This design was run with modified .lib files in place of the original ASAP7 PDK's. Gate delays, capacitances and power were changed (see the excerpt below), so these are not the results of the original ASAP7. The PDK's .lef, .gds and wire RC files are unchanged.

## src/rtl/spr_pkg.sv

```systemverilog
// Shared constants for the two-requester single-port RAM arbiter.
package spr_pkg;
  localparam int   SPR_AW = 8;
  localparam int   SPR_DW = 16;
  localparam logic REQ0   = 1'b0;
  localparam logic REQ1   = 1'b1;
  localparam int   RD_LAT = 2;
endpackage

```

## src/rtl/spr_rr_arb2.sv

```systemverilog
// Two-way round-robin grant with a last-winner register; grants are forced low in reset.
module spr_rr_arb2
  import spr_pkg::*;
(
  input  logic       clk,
  input  logic       rst_n,
  input  logic [1:0] req,
  output logic [1:0] gnt,
  output logic       win
);
  logic last_gnt;

  // On contention the requester that did not win last time goes first.
  always_comb begin
    gnt = 2'b00;
    if (rst_n) begin
      if (req[0] && (!req[1] || last_gnt == REQ1)) gnt[0] = 1'b1;
      else if (req[1])                             gnt[1] = 1'b1;
    end
  end

  assign win = gnt[1] ? REQ1 : REQ0;

  always_ff @(posedge clk or negedge rst_n) begin
    if (!rst_n)    last_gnt <= REQ1;
    else if (|gnt) last_gnt <= win;
  end
endmodule

```

## src/rtl/spr_arbiter.sv

```systemverilog
// Round-robin arbiter/sequencer for one synchronous single-port RAM; read data is
// tagged back to its issuer through an RD_LAT-deep valid/id shift register.
module spr_arbiter
  import spr_pkg::*;
#(
  parameter int AW = SPR_AW,
  parameter int DW = SPR_DW
) (
  input  logic          CLK,
  input  logic          RST_N,
  input  logic          req0,
  input  logic          we0,
  input  logic [AW-1:0] addr0,
  input  logic [DW-1:0] wdata0,
  output logic          gnt0,
  output logic          rvalid0,
  input  logic          req1,
  input  logic          we1,
  input  logic [AW-1:0] addr1,
  input  logic [DW-1:0] wdata1,
  output logic          gnt1,
  output logic          rvalid1,
  output logic [DW-1:0] rdata,
  output logic [AW-1:0] ram_address,
  output logic [DW-1:0] ram_data,
  output logic          ram_wen,
  input  logic [DW-1:0] ram_q
);
  logic [1:0]         req, gnt, we;
  logic [1:0][AW-1:0] addr;
  logic [1:0][DW-1:0] wdata;
  logic               win, hs;
  logic [RD_LAT:1]    vld_pipe, id_pipe;

  assign req   = {req1, req0};
  assign we    = {we1, we0};
  assign addr  = {addr1, addr0};
  assign wdata = {wdata1, wdata0};

  spr_rr_arb2 u_arb (
    .clk   (CLK),
    .rst_n (RST_N),
    .req   (req),
    .gnt   (gnt),
    .win   (win)
  );

  assign gnt0 = gnt[0];
  assign gnt1 = gnt[1];
  assign hs   = |gnt;

  // Idle cycles keep the last address/data on the pins and just drop WEN.
  always_ff @(posedge CLK or negedge RST_N) begin
    if (!RST_N) begin
      ram_wen     <= 1'b0;
      ram_address <= '0;
      ram_data    <= '0;
    end else begin
      ram_wen <= hs & we[win];
      if (hs) begin
        ram_address <= addr[win];
        ram_data    <= wdata[win];
      end
    end
  end

  always_ff @(posedge CLK or negedge RST_N) begin
    if (!RST_N) begin
      vld_pipe <= '0;
      id_pipe  <= '0;
    end else begin
      vld_pipe[1] <= hs & ~we[win];
      id_pipe[1]  <= win;
      for (int i = 2; i <= RD_LAT; i++) begin
        vld_pipe[i] <= vld_pipe[i-1];
        id_pipe[i]  <= id_pipe[i-1];
      end
    end
  end

  assign rvalid0 = vld_pipe[RD_LAT] & (id_pipe[RD_LAT] == REQ0);
  assign rvalid1 = vld_pipe[RD_LAT] & (id_pipe[RD_LAT] == REQ1);
  assign rdata   = ram_q;
endmodule

```

## config.mk

```make
export PLATFORM = asap7
export DESIGN_NAME = spr_arbiter
export DESIGN_NICKNAME = d
export VERILOG_FILES = /design/src/rtl/spr_pkg.sv /design/src/rtl/spr_rr_arb2.sv /design/src/rtl/spr_arbiter.sv
export SDC_FILE = /design/constraint.sdc
export NUM_CORES = 1
export LEC_CHECK = 0
export ABC_AREA = 1
export BUFFER_PORTS_ARGS = -buffer_cell BUFx4_ASAP7_75t_R
export CAP_MARGIN = 20
export CORE_ASPECT_RATIO = 1.1
export CORE_MARGIN = 1.5
export CORE_UTILIZATION = 45
export CORNER = TC
export CTS_BUF_LIST = BUFx8_ASAP7_75t_R
export DETAILED_ROUTE_END_ITERATION = 12
export PLACE_DENSITY = 0.77
export SLEW_MARGIN = 20
export SYNTH_ARGS = -nofsm -noshare
export SYNTH_HDL_FRONTEND = slang
export SYNTH_SLANG_ARGS = --single-unit
export TC_NLDM_LIB_FILES = /design/modified/asap7sc7p5t_AO_RVT_TT_nldm_211120.lib /design/modified/asap7sc7p5t_INVBUF_RVT_TT_nldm_220122.lib /design/modified/asap7sc7p5t_OA_RVT_TT_nldm_211120.lib /design/modified/asap7sc7p5t_SIMPLE_RVT_TT_nldm_211120.lib /design/modified/asap7sc7p5t_SEQ_RVT_TT_nldm_220123.lib
```

## constraint.sdc

```tcl
# times in ps, capacitances in fF
create_clock -name CLK -period 550 [get_ports CLK]
set_clock_uncertainty 15 [all_clocks]
set_input_delay 27.5 -clock CLK [delete_from_list [all_inputs] [get_ports CLK]]
set_output_delay 27.5 -clock CLK [all_outputs]
set_load 5 [all_outputs]
```

## asap7_excerpts/config.mk

```make
# Some lines of asap7/config.mk
# The design's config.mk overrides what is set with ?=.
export DONT_USE_CELLS          = *x1p*_ASAP7* *xp*_ASAP7*
export DONT_USE_CELLS          += SDF* ICG*
export IO_PLACER_H             ?= M4
export IO_PLACER_V             ?= M5
export PLACE_DENSITY ?= 0.60
export MIN_ROUTING_LAYER       ?= M2
export MIN_CLK_ROUTING_LAYER   ?= M4
export MAX_ROUTING_LAYER       ?= M7
```

## asap7_excerpts/tech.lef

```lef
# Some lines of asap7/lef/asap7_tech_1x_201209.lef
LAYER M1
  TYPE ROUTING ;
  DIRECTION VERTICAL ;
  PITCH 0.036 ;
  WIDTH 0.018 ;
END M1
LAYER M2
  TYPE ROUTING ;
  DIRECTION HORIZONTAL ;
  WIDTH 0.018 ;
  PITCH 0.045 0.036 ;
END M2
LAYER M3
  TYPE ROUTING ;
  DIRECTION VERTICAL ;
  PITCH 0.036 ;
  WIDTH 0.018 ;
END M3
LAYER M4
  TYPE ROUTING ;
  DIRECTION HORIZONTAL ;
  PITCH 0.048 ;
  WIDTH 0.024 ;
END M4
LAYER M5
  TYPE ROUTING ;
  DIRECTION VERTICAL ;
  PITCH 0.048 ;
  WIDTH 0.024 ;
END M5
LAYER M6
  TYPE ROUTING ;
  DIRECTION HORIZONTAL ;
  PITCH 0.064 ;
  WIDTH 0.032 ;
END M6
LAYER M7
  TYPE ROUTING ;
  DIRECTION VERTICAL ;
  PITCH 0.064 ;
  WIDTH 0.032 ;
  TYPE ROUTING ;
  DIRECTION VERTICAL ;
END M7
# Some lines of asap7/lef/asap7sc7p5t_28_R_1x_220121a.lef
SITE asap7sc7p5t
  CLASS CORE ;
  SIZE 0.054 BY 0.270 ;
END asap7sc7p5t
```

## asap7_excerpts/setRC.tcl

```tcl
# Some lines of asap7/setRC.tcl
# Resistance in kohm and capacitance in fF, per um of wire. Final timing uses extracted values instead.
set_layer_rc -layer M2 -resistance 4.62311E-02 -capacitance 1.84542E-01
set_layer_rc -layer M3 -resistance 3.63251E-02 -capacitance 1.53955E-01
set_layer_rc -layer M4 -resistance 2.03083E-02 -capacitance 1.89434E-01
set_layer_rc -layer M5 -resistance 1.93005E-02 -capacitance 1.71593E-01
set_layer_rc -layer M6 -resistance 1.18619E-02 -capacitance 1.76146E-01
set_layer_rc -layer M7 -resistance 1.25311E-02 -capacitance 1.47030E-01
set_wire_rc -signal -resistance 3.23151E-02 -capacitance 1.73323E-01
set_wire_rc -clock -resistance 5.13971E-02 -capacitance 1.44549E-01
```

## asap7_excerpts/modified/cells.lib

```liberty
/* modified .lib (not the original values) */
/* Excerpt of the modified library that the flow read. It holds, for a selection of cell families,
   the type with the most instances after synthesis (run 1). Some cells of the worst setup path
   after synthesis (run 1) are included. Some of that path's arcs have their delay table, with only
   the index points near the path's slews and loads. Further tables are examples, with their first
   few index points only. All files have the units and conditions of the first. Everything else is
   left out. */
/* /design/modified/asap7sc7p5t_AO_RVT_TT_nldm_211120.lib (modified) */
library (asap7sc7p5t_AO_RVT_TT_nldm_211120) {
  delay_model : table_lookup;
  capacitive_load_unit (1,ff);
  leakage_power_unit : "1pW";
  time_unit : "1ps";
  voltage_unit : "1V";
  nom_voltage : 0.7;
  lu_table_template (delay_template_7x7_x1) {
    variable_1 : input_net_transition;
    variable_2 : total_output_net_capacitance;
  }
  power_lut_template (power_template_7x7_x1) {
    variable_1 : input_transition_time;
    variable_2 : total_output_net_capacitance;
  }
  cell (AOI21x1_ASAP7_75t_R) {
    area : 0.11664;
    leakage_power () {
      value : 274.231;
    }
    pin (Y) {
      direction : output;
      function : "(!A1 * !B) + (!A2 * !B)";
      timing () {
        related_pin : "A1";
        timing_sense : negative_unate;
        timing_type : combinational;
        cell_rise (delay_template_7x7_x1) {
          index_1 ("5, 10");
          index_2 ("0.36, 0.72");
          values ( \
            "6.82591, 8.10244", \
            "7.86782, 9.13224" \
          );
        }
      }
      internal_power () {
        related_pin : "B";
        when : "(!A1 * !A2)";
        rise_power (power_template_7x7_x1) {
          index_1 ("5, 10, 20");
          index_2 ("0.36, 0.72");
          values ( \
            "0.223218, 0.226692", \
            "0.218163, 0.222482", \
            "0.217932, 0.217878" \
          );
        }
      }
    }
    pin (A1) {
      direction : input;
      capacitance : 1.00127;
    }
    pin (A2) {
      direction : input;
      capacitance : 0.86696;
    }
    pin (B) {
      direction : input;
      capacitance : 1.02093;
    }
  }
}
/* /design/modified/asap7sc7p5t_INVBUF_RVT_TT_nldm_220122.lib (modified) */
library (asap7sc7p5t_INVBUF_RVT_TT_nldm_211120) {
  lu_table_template (delay_template_7x7_x1) {
    variable_1 : input_net_transition;
    variable_2 : total_output_net_capacitance;
  }
  power_lut_template (power_template_7x7_x1) {
    variable_1 : input_transition_time;
    variable_2 : total_output_net_capacitance;
  }
  cell (BUFx2_ASAP7_75t_R) {
    area : 0.0729;
    leakage_power () {
      value : 315.144;
    }
    pin (Y) {
      direction : output;
      function : "A";
      timing () {
        related_pin : "A";
        timing_sense : positive_unate;
        timing_type : combinational;
        cell_fall (delay_template_7x7_x1) {
          index_1 ("10, 20");
          index_2 ("2.88, 5.76");
          values ( \
            "23.6892, 29.0579", \
            "27.3555, 32.6558" \
          );
        }
      }
    }
    pin (A) {
      direction : input;
      capacitance : 0.379338;
    }
  }
  cell (BUFx6f_ASAP7_75t_R) {
    area : 0.1458;
    pin (Y) {
      direction : output;
      function : "A";
      timing () {
        related_pin : "A";
        timing_sense : positive_unate;
        timing_type : combinational;
        cell_fall (delay_template_7x7_x1) {
          index_1 ("5, 10, 20, 40");
          index_2 ("5.76, 11.52");
          values ( \
            "18.4664, 22.3014", \
            "20.3349, 24.1777", \
            "23.9485, 27.7916", \
            "30.1943, 34.171" \
          );
        }
      }
    }
    pin (A) {
      direction : input;
      capacitance : 0.854038;
    }
  }
  cell (INVx1_ASAP7_75t_R) {
    area : 0.04374;
    leakage_power () {
      value : 138.64;
    }
    pin (Y) {
      direction : output;
      function : "!A";
      timing () {
        related_pin : "A";
        timing_sense : negative_unate;
        timing_type : combinational;
        cell_rise (delay_template_7x7_x1) {
          index_1 ("20, 40, 80");
          index_2 ("0.72, 1.44, 2.88");
          values ( \
            "9.27456, 12.2149, 16.9317", \
            "12.5519, 16.5589, 22.5889", \
            "16.867, 22.4986, 30.9926" \
          );
        }
      }
      internal_power () {
        related_pin : "A";
        rise_power (power_template_7x7_x1) {
          index_1 ("5, 10");
          index_2 ("0.72, 1.44");
          values ( \
            "0.131302, 0.134738", \
            "0.125536, 0.128777" \
          );
        }
      }
    }
    pin (A) {
      direction : input;
      capacitance : 0.613729;
    }
  }
}
/* /design/modified/asap7sc7p5t_SIMPLE_RVT_TT_nldm_211120.lib (modified) */
library (asap7sc7p5t_SIMPLE_RVT_TT_nldm_211120) {
  lu_table_template (delay_template_7x7_x1) {
    variable_1 : input_net_transition;
    variable_2 : total_output_net_capacitance;
  }
  cell (AND2x2_ASAP7_75t_R) {
    area : 0.08748;
    leakage_power () {
      value : 296.576;
    }
    pin (Y) {
      direction : output;
      function : "(A * B)";
      timing () {
        related_pin : "A";
        timing_sense : positive_unate;
        timing_type : combinational;
        cell_rise (delay_template_7x7_x1) {
          index_1 ("5, 10");
          index_2 ("1.44, 2.88");
          values ( \
            "21.3875, 25.3314", \
            "22.7207, 26.6527" \
          );
        }
      }
    }
    pin (A) {
      direction : input;
      capacitance : 0.526825;
    }
    pin (B) {
      direction : input;
      capacitance : 0.573691;
    }
  }
  cell (NAND2x1_ASAP7_75t_R) {
    area : 0.08748;
    leakage_power () {
      value : 234.475;
    }
    pin (Y) {
      direction : output;
      function : "(!A) + (!B)";
      timing () {
        related_pin : "A";
        timing_sense : negative_unate;
        timing_type : combinational;
        cell_rise (delay_template_7x7_x1) {
          index_1 ("5, 10, 20");
          index_2 ("0.72, 1.44");
          values ( \
            "11.4148, 14.6754", \
            "13.3018, 16.6694", \
            "17.3258, 20.63" \
          );
        }
      }
    }
    pin (A) {
      direction : input;
      capacitance : 0.841656;
    }
    pin (B) {
      direction : input;
      capacitance : 0.841781;
    }
  }
  cell (NOR2x1_ASAP7_75t_R) {
    area : 0.08748;
    leakage_power () {
      value : 162.484;
    }
    pin (Y) {
      direction : output;
      function : "(!A * !B)";
      timing () {
        related_pin : "A";
        timing_sense : negative_unate;
        timing_type : combinational;
        cell_rise (delay_template_7x7_x1) {
          index_1 ("5, 10, 20");
          index_2 ("0.72, 1.44, 2.88");
          values ( \
            "9.8759, 12.8614, 18.7428", \
            "11.4759, 14.4849, 20.3969", \
            "14.0162, 17.3645, 23.3082" \
          );
        }
      }
    }
    pin (A) {
      direction : input;
      capacitance : 0.720979;
    }
    pin (B) {
      direction : input;
      capacitance : 0.73237;
    }
  }
  cell (OR2x2_ASAP7_75t_R) {
    area : 0.08748;
    leakage_power () {
      value : 407.004;
    }
    pin (Y) {
      direction : output;
      function : "(A) + (B)";
      timing () {
        related_pin : "B";
        timing_sense : positive_unate;
        timing_type : combinational;
        cell_fall (delay_template_7x7_x1) {
          index_1 ("10, 20, 40");
          index_2 ("1.44, 2.88");
          values ( \
            "18.556, 21.1923", \
            "21.0377, 23.6745", \
            "25.6149, 28.2913" \
          );
        }
      }
    }
    pin (A) {
      direction : input;
      capacitance : 0.511784;
    }
    pin (B) {
      direction : input;
      capacitance : 0.525972;
    }
  }
  cell (TIEHIx1_ASAP7_75t_R) {
    area : 0.04374;
    leakage_power () {
      value : 1.99918;
    }
    pin (H) {
      direction : output;
      function : "1";
    }
  }
}
/* /design/modified/asap7sc7p5t_SEQ_RVT_TT_nldm_220123.lib (modified) */
library (asap7sc7p5t_SEQ_RVT_TT_nldm_220123) {
  lu_table_template (delay_template_7x7) {
    variable_1 : input_net_transition;
    variable_2 : total_output_net_capacitance;
  }
  power_lut_template (passive_power_template_7x1) {
    variable_1 : input_transition_time;
  }
  cell (DFFASRHQNx1_ASAP7_75t_R) {
    area : 0.37908;
    leakage_power () {
      value : 383.778;
    }
    pin (QN) {
      direction : output;
      function : "IQN";
      timing () {
        related_pin : "CLK";
        timing_sense : non_unate;
        timing_type : rising_edge;
        cell_fall (delay_template_7x7) {
          index_1 ("5, 10");
          index_2 ("1.44, 2.88");
          values ( \
            "79.6422, 92.0861", \
            "82.0053, 94.4552" \
          );
        }
      }
    }
    pin (CLK) {
      direction : input;
      capacitance : 0.351803;
      internal_power () {
        when : "(!D * !RESETN * !SETN * !QN)";
        rise_power (passive_power_template_7x1) {
          index_1 ("5, 10");
          values ( \
            "0.18691, 0.184876" \
          );
        }
      }
    }
    pin (D) {
      direction : input;
      capacitance : 0.426876;
    }
    pin (RESETN) {
      direction : input;
      capacitance : 0.56224;
    }
    pin (SETN) {
      direction : input;
      capacitance : 0.820382;
    }
    ff (IQN,IQNN) {
      clear : "!SETN";
      clocked_on : "CLK";
      next_state : "!D";
      preset : "!RESETN";
    }
  }
}
```

# results with the modified .lib
* Word level (Yosys, flattened, before mapping)
Index checks and enable logic that the tools add are counted.
** Cells by class
- Magnitude comparators :: 1
- Muxes and demuxes :: 11
- Bitwise logic cells :: 6
- Reduce and logical (&&, ||, !) cells :: 4
** Operator list (number)
- 16-bit two-way mux :: 2
- 8-bit two-way mux :: 2
- 1-bit two-way mux :: 6
- 1-bit AND :: 4
- 1-bit by 2-bit < comparator with 1-bit output (second input constant) :: 1
- 2-bit two-way mux :: 1
- 1-bit inverter :: 2
- 2-bit OR reduction :: 1
- 1-bit logical AND :: 1
- 1-bit logical NOT :: 1
- 1-bit logical OR :: 1
** Word-level totals
- Register bits :: 30
- Input port bits :: 70
- Logic and storage cells :: 28

* Depth between registers and ports, before layout
Gate-level depths: netlist (run 1).
- Word-level depth :: 10
- Mapped depth :: 8

* Cells and area by module
A second synthesis (run 1) with hierarchy kept.
** Second synthesis, totals
- Cell total of the unflattened synthesis :: 209
- Area, all modules :: 31.566 um^2
** Modules (own cells, without submodules)
- spr_arbiter :: instances 1, cells each 196, area an instance 29.976 um^2, seq. area each 10.993 um^2
- spr_rr_arb2 :: instances 1, cells each 13, area an instance 1.589 um^2, seq. area each 0.379 um^2

* Worst setup path after synthesis (run 1)
No wires, ideal clock.
- Path kind :: reg2reg
- Start :: reg u_arb.last_gnt
- End :: reg ram_address[0]
- Library setup time :: 29.8 ps
- Arrival :: 188.5 ps
- Path slack :: 316.7 ps
- Cell stages (with the launch flop) :: 7
- Cell sequence :: DFFASRHQNx1 INVx1 AOI211x1 BUFx6f BUFx2 OR2x2 AOI21x1
** On the way
- Cells in the longest elaborated chain, start to end :: 7
** Ends and longest elaborated chain
- start, declared :: line spr_rr_arb2.sv:11 : logic last_gnt;
- start signal, assigned :: line spr_rr_arb2.sv:26 : else if (|gnt) last_gnt <= win;
- 1-bit logical OR * :: line spr_rr_arb2.sv:17 : if (req[0] && (!req[1] || last_gnt == REQ1)) gnt[0] = 1'b1;
- 1-bit logical AND * :: line spr_rr_arb2.sv:17
- 1-bit two-way mux :: line spr_rr_arb2.sv:17
- 2-bit two-way mux * :: line spr_rr_arb2.sv:16 : if (rst_n) begin
- 1-bit two-way mux :: line spr_rr_arb2.sv:22 : assign win = gnt[1] ? REQ1 : REQ0;
- 8-bit two-way mux (not written as such) (2 in a row) :: line spr_arbiter.sv:61 : ram_address <= addr[win];
- end signal, assigned :: line spr_arbiter.sv:61
- end, declared :: line spr_arbiter.sv:24 : output logic [AW-1:0] ram_address,
Every way passes the cells marked *; elsewhere a longest branch is shown, timed or not. The select of a mux whose other input is x is not followed.
A chain may end at the register's enable or synchronous reset.

* Worst setup path after layout (run 1)
- Start :: reg u_arb.last_gnt
- End :: out gnt1
** On the way
- Cells in the longest elaborated chain, start to end :: 4
** Ends and longest elaborated chain
- 1-bit logical OR :: line spr_rr_arb2.sv:17
- 1-bit logical AND :: line spr_rr_arb2.sv:17
- 1-bit two-way mux :: line spr_rr_arb2.sv:17
- 2-bit two-way mux :: line spr_rr_arb2.sv:16
- end, declared :: line spr_arbiter.sv:21 : output logic gnt1,
Every way passes these cells.

* The excerpt's cells in the synthesized netlist (run 1)
** Cells by type
- INVx1 :: number 57, area 2.493 um^2
- AOI21x1 :: number 52, area 6.065 um^2
- DFFASRHQNx1 :: number 30, area 11.372 um^2
- OR2x2 :: number 26, area 2.274 um^2
- BUFx2 :: number 24, area 1.750 um^2
- NAND2x1 :: number 2, area 0.175 um^2
- NOR2x1 :: number 2, area 0.175 um^2
- BUFx6f :: number 1, area 0.146 um^2
- AND2x2 :: number 1, area 0.087 um^2
- TIEHIx1 :: number 1, area 0.044 um^2
- types not in the excerpt (7) :: number 35, area 6.328 um^2
- all cells :: number 231, area 30.910 um^2

* Cell delays on the worst setup path before layout (run 1)
No wires, ideal clock.
** Start of the path
- Path kind :: reg2reg
- Clock arrival at the launching flip-flop :: 0.0 ps
** Arc by arc
- DFFASRHQNx1 :: arc CLK -> QN, edges rise -> fall, slew at the input 0.0 ps, fanout 2, load capacitance 1.48 fF, arc delay 77.6 ps
- INVx1 :: arc A -> Y, edges fall -> rise, slew at the input 38.4 ps, fanout 2, load capacitance 1.25 fF, arc delay 15.2 ps
- AOI211x1 :: arc A1 -> Y, edges rise -> fall, slew at the input 17.2 ps, fanout 1, load capacitance 0.85 fF, arc delay 14.9 ps
- BUFx6f :: arc A -> Y, edges fall -> fall, slew at the input 19.3 ps, fanout 9, load capacitance 5.82 fF, arc delay 23.7 ps
- BUFx2 :: arc A -> Y, edges fall -> fall, slew at the input 11.7 ps, fanout 10, load capacitance 5.25 fF, arc delay 28.7 ps
- OR2x2 :: arc B -> Y, edges fall -> fall, slew at the input 22.4 ps, fanout 1, load capacitance 1.00 fF, arc delay 20.8 ps
- AOI21x1 :: arc A1 -> Y, edges fall -> rise, slew at the input 7.6 ps, fanout 1, load capacitance 0.43 fF, arc delay 7.6 ps
** At the end point
- Arrival :: 188.5 ps
- Data required time :: 505.2 ps
- Path slack :: 316.7 ps

# results with the modified .lib
==> flow_summary.json, run 1 <==
{
  "status": "finished, final reports clean",
  "syn_avg_cell_area_sq_um": 0.134,
  "initial_utilization_pct": 46.8,
  "cts_sinks": 30,
  "path_clk_slew_ps": 12,
  "start_kind": "register",
  "place_congestion": 0.514,
  "whs_ps": 11.7,
  "sw_frac_of_total_pct": 41.7,
  "grt_use_total_pct": 6.99,
  "drv_cap": 0,
  "wl_per_cell_um": 1.61,
  "grt_pass1_vias": 2542,
  "crit_required_ps": 507,
  "grt_pass1_wl_um": 1170,
  "maxSlewViolCount": 0,
  "n_antenna_cell": 0,
  "pre_cts_ws_ps": 172,
  "setup_viol": 0,
  "antenna_left": 0,
  "timing.fmax_ghz": 2.63,
  "p_comb_share_pct": 49.9,
  "finalNonFillerCells": 436,
  "cts-buffers-inserted": 5,
  "num_rows": 31,
  "fp.dieH_um": 11.7,
  "crit_family": "buffers and inverters",
  "worst_pin_slew_ps": 149,
  "p_sw_mw": 0.0752,
  "fin_ws_ps": 170,
  "wl_m4_um": 68,
  "m3_length_um": 354,
  "cts_buffer_depth": 2,
  "synth_cell_types": 17,
  "drt-m2-wl_um": 205,
  "vdd_drop_max_mv": 0.995,
  "drt_pass1_iterations": 2,
  "synthCells": 231,
  "synth-seq-area-share_pct": 36.8,
  "fin_crit_sh_pct": 69.1,
  "cts_tree": "done",
  "nets": 444,
  "crit_path_max_incr_delay_ps": 87,
  "rsz0062_at_grt": "no",
  "hold_path_class": "in -> reg",
  "p_seq_share_pct": 28.3,
  "dp_hpwl_um": 509,
  "tns_ps": 0,
  "via_per_inst": 5.59,
  "cp-end-kind": "primary output",
  "root_buffer": "BUFx8",
  "postCtsSetupRepairBufs": 0,
  "io_buffers": 82,
  "yosysWarnings": 1,
  "drt_iter0_markers": 18,
  "synth-seq-cells": 30,
  "htreeDepth": 2,
  "clock_latency_ps": 45,
  "syn_area_sq_um": 30.9,
  "vias": 2437,
  "hold_viol_final": 0,
  "cts_resized": 0,
  "overflow": 0,
  "relSlewSlack_pct": 53.6,
  "core_sq_um": 66.0,
  "path_class": "reg -> out",
  "post-route-drc-count": 0,
  "area_growth_pct": 43.4,
  "io_pins": 115,
  "p_int_mw": 0.105,
  "drive_above_1_share_pct": 47.1,
  "dieArea_sq_um": 127,
  "worstPathArrival_ps": 338,
  "slowest_stage": "DFFASRHQNx1",
  "clkPwrFrac_pct": 21.8,
  "wirelength_um": 703,
  "powerDensity_nw_per_um2": 4070,
  "crit_buf_inv": 3,
  "crit_fanout": 40,
  "power.leakage_nw": 66.9,
  "grt_max_degree": 41,
  "final_util_pct": 67.2,
  "crit_chain": "INVx1 -> AOI211x1 -> BUFx6f -> BUFx4",
  "dp.cells": 375,
  "dieWidth_um": 10.9,
  "period_minus_slack_ps": 380,
  "hold_buffers": 54
}
==> cells by family (layout without fill, tap and decap cells) <==
kind of cell           Yosys count  count (layout)  share of synthesized area (%)
AOI/OAI and AO/OA               78              78                           34.1
buffers and inverters           90             204                           19.7
DFF                             30              30                           36.8
other                            1              30                          0.142
and+or+nand+nor                 32              32                           9.25
==> path summary, 6_finish.rpt <==
kind | depth (start not counted) | endpoint | slack [ps] | from
hold reg to reg | 1 | vld_pipe[2] | 45 | vld_pipe[1]
setup reg to reg | 7 | ram_data[13] | 200 | u_arb.last_gnt
hold / removal | 4 | ram_wen | 12 | we1
max in group asynchronous | 4 | ram_address[6] | 418 | RST_N
setup / recovery | 4 | gnt1 | 170 | u_arb.last_gnt
min in group asynchronous | 3 | u_arb.last_gnt | 16 | RST_N
==> area by class of cell <==
type / instances / area (sq um)
Fill cell: 352 / 21.7
Tie cell: 30 / 1.31
Clock inverter: 2 / 0.117
Inverter: 58 / 2.60
Sequential cell: 30 / 11.4
Multi-Input combinational cell: 110 / 13.4
Tap cell: 62 / 1.81
Clock buffer: 5 / 0.875
Timing Repair Buffer: 139 / 12.9
==> cell usage after synthesis (all sizes together) <==
cell,instances,share of area (%)
AOI21,52,20
AND2,1,0.28
DFFASRHQN,30,37
NAND2,2,0.57
TIEHI,1,0.14
OR2,26,7.4
BUF,32,11
NOR2,3,1.0
INV,58,8.4
AOI211,25,14
AO21,1,0.33
==> metrics by stage <==
step | cell area [sq um] | total power [mW]
3_5_place_dp | 39.4 | 0.133
4_1_cts | 44.3 | 0.181
2_1_floorplan | 32.2 | 0.115
6_report | 44.3 | 0.180
5_1_grt | 44.3 | 0.188
3_3_place_gp | 39.1 | 0.132
==> metal layers <==
| metal | GRT usage (%) | vias up |
|---|---|---|
| M1 | - | 959 |
| M2 | 11.7 | 1250 |
| M3 | 15.0 | 136 |
| M4 | 3.15 | 86 |
| M5 | 4.27 | 4 |
| M6 | 0 | 2 |
| M7 | 0 | - |
==> tightest hold or removal path: cells and delay by family <==
family,cells,cell delay [ps]
AOI/OAI and AO/OA,1,9
buffers and inverters,2,40
and+or+nand+nor,1,14
==> layout by cell type, fill, tap and decap left out <==
master and count:
INVx2 2, INVx1 57, BUFx2 54, NAND2x1 2, BUFx6f 2, BUFx4 82, TIEHIx1 30, INVx5 1
NOR2x1 2, BUFx8 5, DFFASRHQNx1 30, AOI21x1 52, AND2x2 1, AOI211x1 25, NOR2x2 1, BUFx12f 1
AO21x2 1, OR2x2 26
==> flip-flops by register name, summed over array words and instances (netlist names) <==
register	count
id_pipe	2
ram_address	8
ram_data	16
ram_wen	1
u_arb.last_gnt	1
vld_pipe	2
==> power by group through the flow <==
stage	Clock [mW]	Sequential, mW	Combinational, mW
final	0.0394	0.0509	0.0899
after global routing	0.0421	0.0514	0.0950
after CTS	0.0403	0.0510	0.0902
after detailed placement	0	0.0517	0.0814
after global placement	0	0.0516	0.0801
after floorplan	0	0.0514	0.0635
(Power assumes the default switching activity.)
==> inputs of run 2 (changes only) <==
- PLACE_DENSITY: 0.77 -> 0.8
- clock period: 550 -> 310 ps (I/O delays scaled with it)
# results with the modified .lib
==> flow_summary.json, run 2 (same netlist as run 1, synthesis figures left out) <==
{
  "wirelength_um": 722,
  "crit_fanout": 55,
  "via_per_inst": 5.46,
  "whs_ps": 0.725,
  "final_common_cell": "BUFx4",
  "r2r_slack_ps": 46,
  "drive_above_1_share_pct": 51.2,
  "grt_pass1_wl_um": 1220,
  "status": "finished, final reports clean",
  "slowest_stage": "DFFASRHQNx1",
  "path_clk_slew_ps": 14,
  "pre_cts_ws_ps": 63.4,
  "period_minus_slack_ps": 294,
  "initial_utilization_pct": 46.8,
  "crit_required_ps": 280,
  "place_congestion": 0.527,
  "tns_ps": 0,
  "worstPathArrival_ps": 264,
  "fp.dieH_um": 11.7,
  "cts_tree": "done",
  "post-route-drc-count": 0,
  "wl_per_cell_um": 1.54,
  "dieArea_sq_um": 127,
  "area_growth_pct": 51.5,
  "dp.cells": 379,
  "largest_registers": "ram_data x16, ram_address x8",
  "path_class": "reg -> out",
  "setup_viol": 0,
  "drv_cap": 0,
  "rsz0062_at_grt": "no",
  "dieWidth_um": 10.9,
  "clock_latency_ps": 45,
  "dp_hpwl_um": 509,
  "grt_pass1_vias": 2712,
  "root_buffer": "BUFx8",
  "relSlewSlack_pct": 74.3,
  "top_register": "ram_data",
  "crit_path_max_incr_delay_ps": 86,
  "crit_buf_inv": 3,
  "n_antenna_cell": 0,
  "hold_path_class": "in -> reg",
  "drt_iter0_markers": 85,
  "fin_crit_sh_pct": 95.0,
  "worst_pin_slew_ps": 82.1,
  "postCtsSetupRepairBufs": 0,
  "io_pins": 115,
  "antenna_left": 0,
  "power.leakage_nw": 72.8,
  "overflow": 0,
  "cts_buffer_depth": 2,
  "cts-buffers-inserted": 5,
  "finalNonFillerCells": 468,
  "grt_max_degree": 56,
  "hold_viol_final": 0,
  "vdd_drop_max_mv": 2.19,
  "maxSlewViolCount": 0,
  "largest_reg_flops": 16,
  "start_kind": "register",
  "cts_resized": 0,
  "layout_common_cells": "BUFx4, BUFx2, INVx1, AOI21x1",
  "timing.fmax_ghz": 3.40,
  "crit_chain": "INVx1 -> AOI211x1 -> BUFx6f -> BUFx4",
  "hold_buffers": 81,
  "drt_pass1_iterations": 4,
  "io_buffers": 82,
  "vias": 2554,
  "num_rows": 31,
  "cts_sinks": 30,
  "grt_use_total_pct": 7.32,
  "core_sq_um": 66.0,
  "cp-end-kind": "primary output",
  "crit_family": "buffers and inverters",
  "powerDensity_nw_per_um2": 6990,
  "fin_ws_ps": 15.5,
  "htreeDepth": 2,
  "nets": 475
}
-- run 2: changes by cell type in the layout (fill, tap and decap cells not counted) --
cell	delta
BUFx2	+27
BUFx6f	+5
BUFx12f	-1
INVx2	+1
-- run 2: worst register-to-register path, stage by stage, from the launching register on --
cell and delay, ps:
DFFASRHQNx1 86, INVx1 17, AOI211x1 16, BUFx6f 44
OR2x2 38, AOI21x1 8, BUFx2 18
-- run 2: layout make-up --
cell class | count | area [sq um]
well taps | 62 | 1.81
tie cells | 30 | 1.31
flip-flops and latches | 30 | 11.4
clock buffers | 5 | 0.875
multi-input cells | 110 | 13.4
repair buffers | 170 | 15.3
clock inverters | 3 | 0.175
inverters | 58 | 2.60
fillers | 363 | 19.2
-- run 2: final timing paths --
| kind | startpoint | to | cells after the start |
|---|---|---|---|
| max in group asynchronous | RST_N | u_arb.last_gnt | 3 |
| worst min register to register | vld_pipe[1] | vld_pipe[2] | 1 |
| worst max register to register | u_arb.last_gnt | ram_data[12] | 6 |
| min in group asynchronous | RST_N | ram_address[1] | 3 |
| worst max-delay path | u_arb.last_gnt | gnt1 | 4 |
| worst min-delay path | addr0[6] | ram_address[6] | 5 |
-- run 2: routing by layer --
layer / wire length, um / track usage (%)
M2: 217 / 12.8
M3: 381 / 16.3
M5: 64 / 3.78
M4: 58 / 2.56
M6: 0 / 0.145
M7: 0 / 0
-- run 2: power breakdown --
group / total, mW / internal, mW / switching, mW
clock: 0.0731 / 0.0374 / 0.0357
combinational: 0.164 / 0.0681 / 0.0956
sequential: 0.0904 / 0.0850 / 0.00543
total: 0.327 / 0.190 / 0.137
-- run 2: stage by stage --
stage / utilization, % / instance area [sq um] / power, mW
final: 71.0 / 46.8 / 0.327
after global routing: 71.0 / 46.8 / 0.343
after CTS: 71.0 / 46.8 / 0.329
after detailed placement: 60.4 / 39.9 / 0.237
after global placement: 60.4 / 39.9 / 0.235
after floorplan: - / 32.2 / 0.204
==> inputs of run 3 (changes only) <==
- CORE_MARGIN: 1.5 -> 1
# results with the modified .lib
==> flow_summary.json, run 3 (same netlist as run 1, synthesis figures left out) <==
{
  "overflow": 0,
  "fp.dieH_um": 10.7,
  "worstPathArrival_ps": 273,
  "worst_pin_slew_ps": 83.6,
  "drive_above_1_share_pct": 51.3,
  "vias": 2527,
  "grt_max_degree": 45,
  "whs_ps": 0.833,
  "crit_fanout": 41,
  "drt_pass1_iterations": 3,
  "tns_ps": 0,
  "start_kind": "register",
  "crit_cells": 4,
  "maxSlewViolCount": 0,
  "core_sq_um": 65.5,
  "wirelength_um": 659,
  "fillers": 326,
  "finalNonFillerCells": 471,
  "hold_depth": 5,
  "dp.cells": 380,
  "nets": 478,
  "drt_iter0_markers": 30,
  "area_growth_pct": 52.4,
  "final_util_pct": 71.9,
  "multiInputGateArea_sq_um": 13.4,
  "place_congestion": 0.505,
  "crit_buf_inv": 3,
  "setup_viol": 0,
  "postCtsSetupRepairBufs": 0,
  "grt_pass1_vias": 2644,
  "cts_tree": "done",
  "cts_buffer_depth": 2,
  "num_rows": 31,
  "crit_chain": "INVx1 -> AOI211x1 -> BUFx6f -> BUFx4",
  "cp-end-kind": "primary output",
  "timing.fmax_ghz": 3.30,
  "grt.m4_usage_pct": 2.99,
  "crit_required_ps": 280,
  "final_common_cell": "BUFx2",
  "grt_use_m2_pct": 13.7,
  "hold_path_class": "in -> reg",
  "layout_common_cells": "BUFx2, BUFx4, INVx1, AOI21x1",
  "period_minus_slack_ps": 303,
  "dieArea_sq_um": 106,
  "cts_resized": 0,
  "power.leakage_nw": 73.7,
  "top_register": "ram_data",
  "slowest_stage": "DFFASRHQNx1",
  "post-route-drc-count": 0,
  "path_class": "reg -> out",
  "io_pins": 115,
  "antenna_left": 0,
  "fin_crit_sh_pct": 97.8,
  "path_clk_slew_ps": 13,
  "dp_hpwl_um": 467,
  "vdd_drop_max_mv": 2.12,
  "htreeDepth": 2,
  "grt_use_m3_pct": 17.9,
  "relSlewSlack_pct": 73.9,
  "drv_cap": 0,
  "root_buffer": "BUFx8",
  "crit_path_max_incr_delay_ps": 84,
  "clock_latency_ps": 45,
  "crit_family": "buffers and inverters",
  "hold_buffers": 83,
  "initial_utilization_pct": 47.2,
  "grt-busiest-layer": "M3",
  "largest_registers": "ram_data x16, ram_address x8",
  "cts-buffers-inserted": 5,
  "io_buffers": 82,
  "hold_viol_final": 0,
  "wl_per_cell_um": 1.40,
  "grt_pass1_wl_um": 1110,
  "reg2regPathDepth": 6,
  "dieWidth_um": 9.90,
  "rsz0062_at_grt": "no",
  "via_per_inst": 5.37,
  "n_antenna_cell": 0,
  "grt_use_total_pct": 8.13,
  "status": "finished, final reports clean",
  "powerDensity_nw_per_um2": 6910,
  "regArea_sq_um": 11.4,
  "cts_sinks": 30,
  "largest_reg_flops": 16
}
[run 3: where the power goes]
part | internal (mW) | switching (mW)
combinational | 0.0686 | 0.0950
clock | 0.0372 | 0.0345
sequential | 0.0850 | 0.00536
total | 0.191 | 0.135
[run 3: final cells by class]
| type | count | area share, % |
|---|---|---|
| Clock buffer | 5 | 1.86 |
| Clock inverter | 3 | 0.340 |
| Inverter | 58 | 5.51 |
| Multi-Input combinational cell | 110 | 28.4 |
| Sequential cell | 30 | 24.1 |
| Tap cell | 62 | 3.84 |
| Tie cell | 30 | 2.79 |
| Timing Repair Buffer | 173 | 33.1 |
[run 3: path summary, 6_finish.rpt]
check / from / end / slack [ps]
min in group asynchronous: RST_N / ram_data[3] / 8
setup reg to reg: u_arb.last_gnt / ram_data[8] / 40
setup / recovery: u_arb.last_gnt / gnt1 / 7
hold / removal: wdata0[10] / ram_data[10] / 0.8
hold reg to reg: id_pipe[1] / id_pipe[2] / 45
max in group asynchronous: RST_N / u_arb.last_gnt / 204
[run 3: per-stage QoR]
step                power (mW)  area, sq um  setup WS (ps)
floorplan                0.204         32.2           76.7
global placement         0.235         40.0           71.8
detailed placement       0.237         40.0           67.5
CTS                      0.328         47.1           22.9
global route             0.340         47.1           12.2
finish                   0.326         47.1           6.93
[run 3: metal layers]
layer,vias to the layer above,routed length [um],part of all wire [%]
M5,2,67,10
M2,1273,199,30
M4,85,51,7.7
M1,1028,-,-
M6,0,0,0
M3,139,341,52
M7,-,0,0
[run 3: worst register-to-register path: stages, from the launching register on]
cell and delay [ps]:
DFFASRHQNx1 84, INVx1 16, AOI211x1 20, BUFx6f 35
OR2x2 50, AOI21x1 9, BUFx2 19
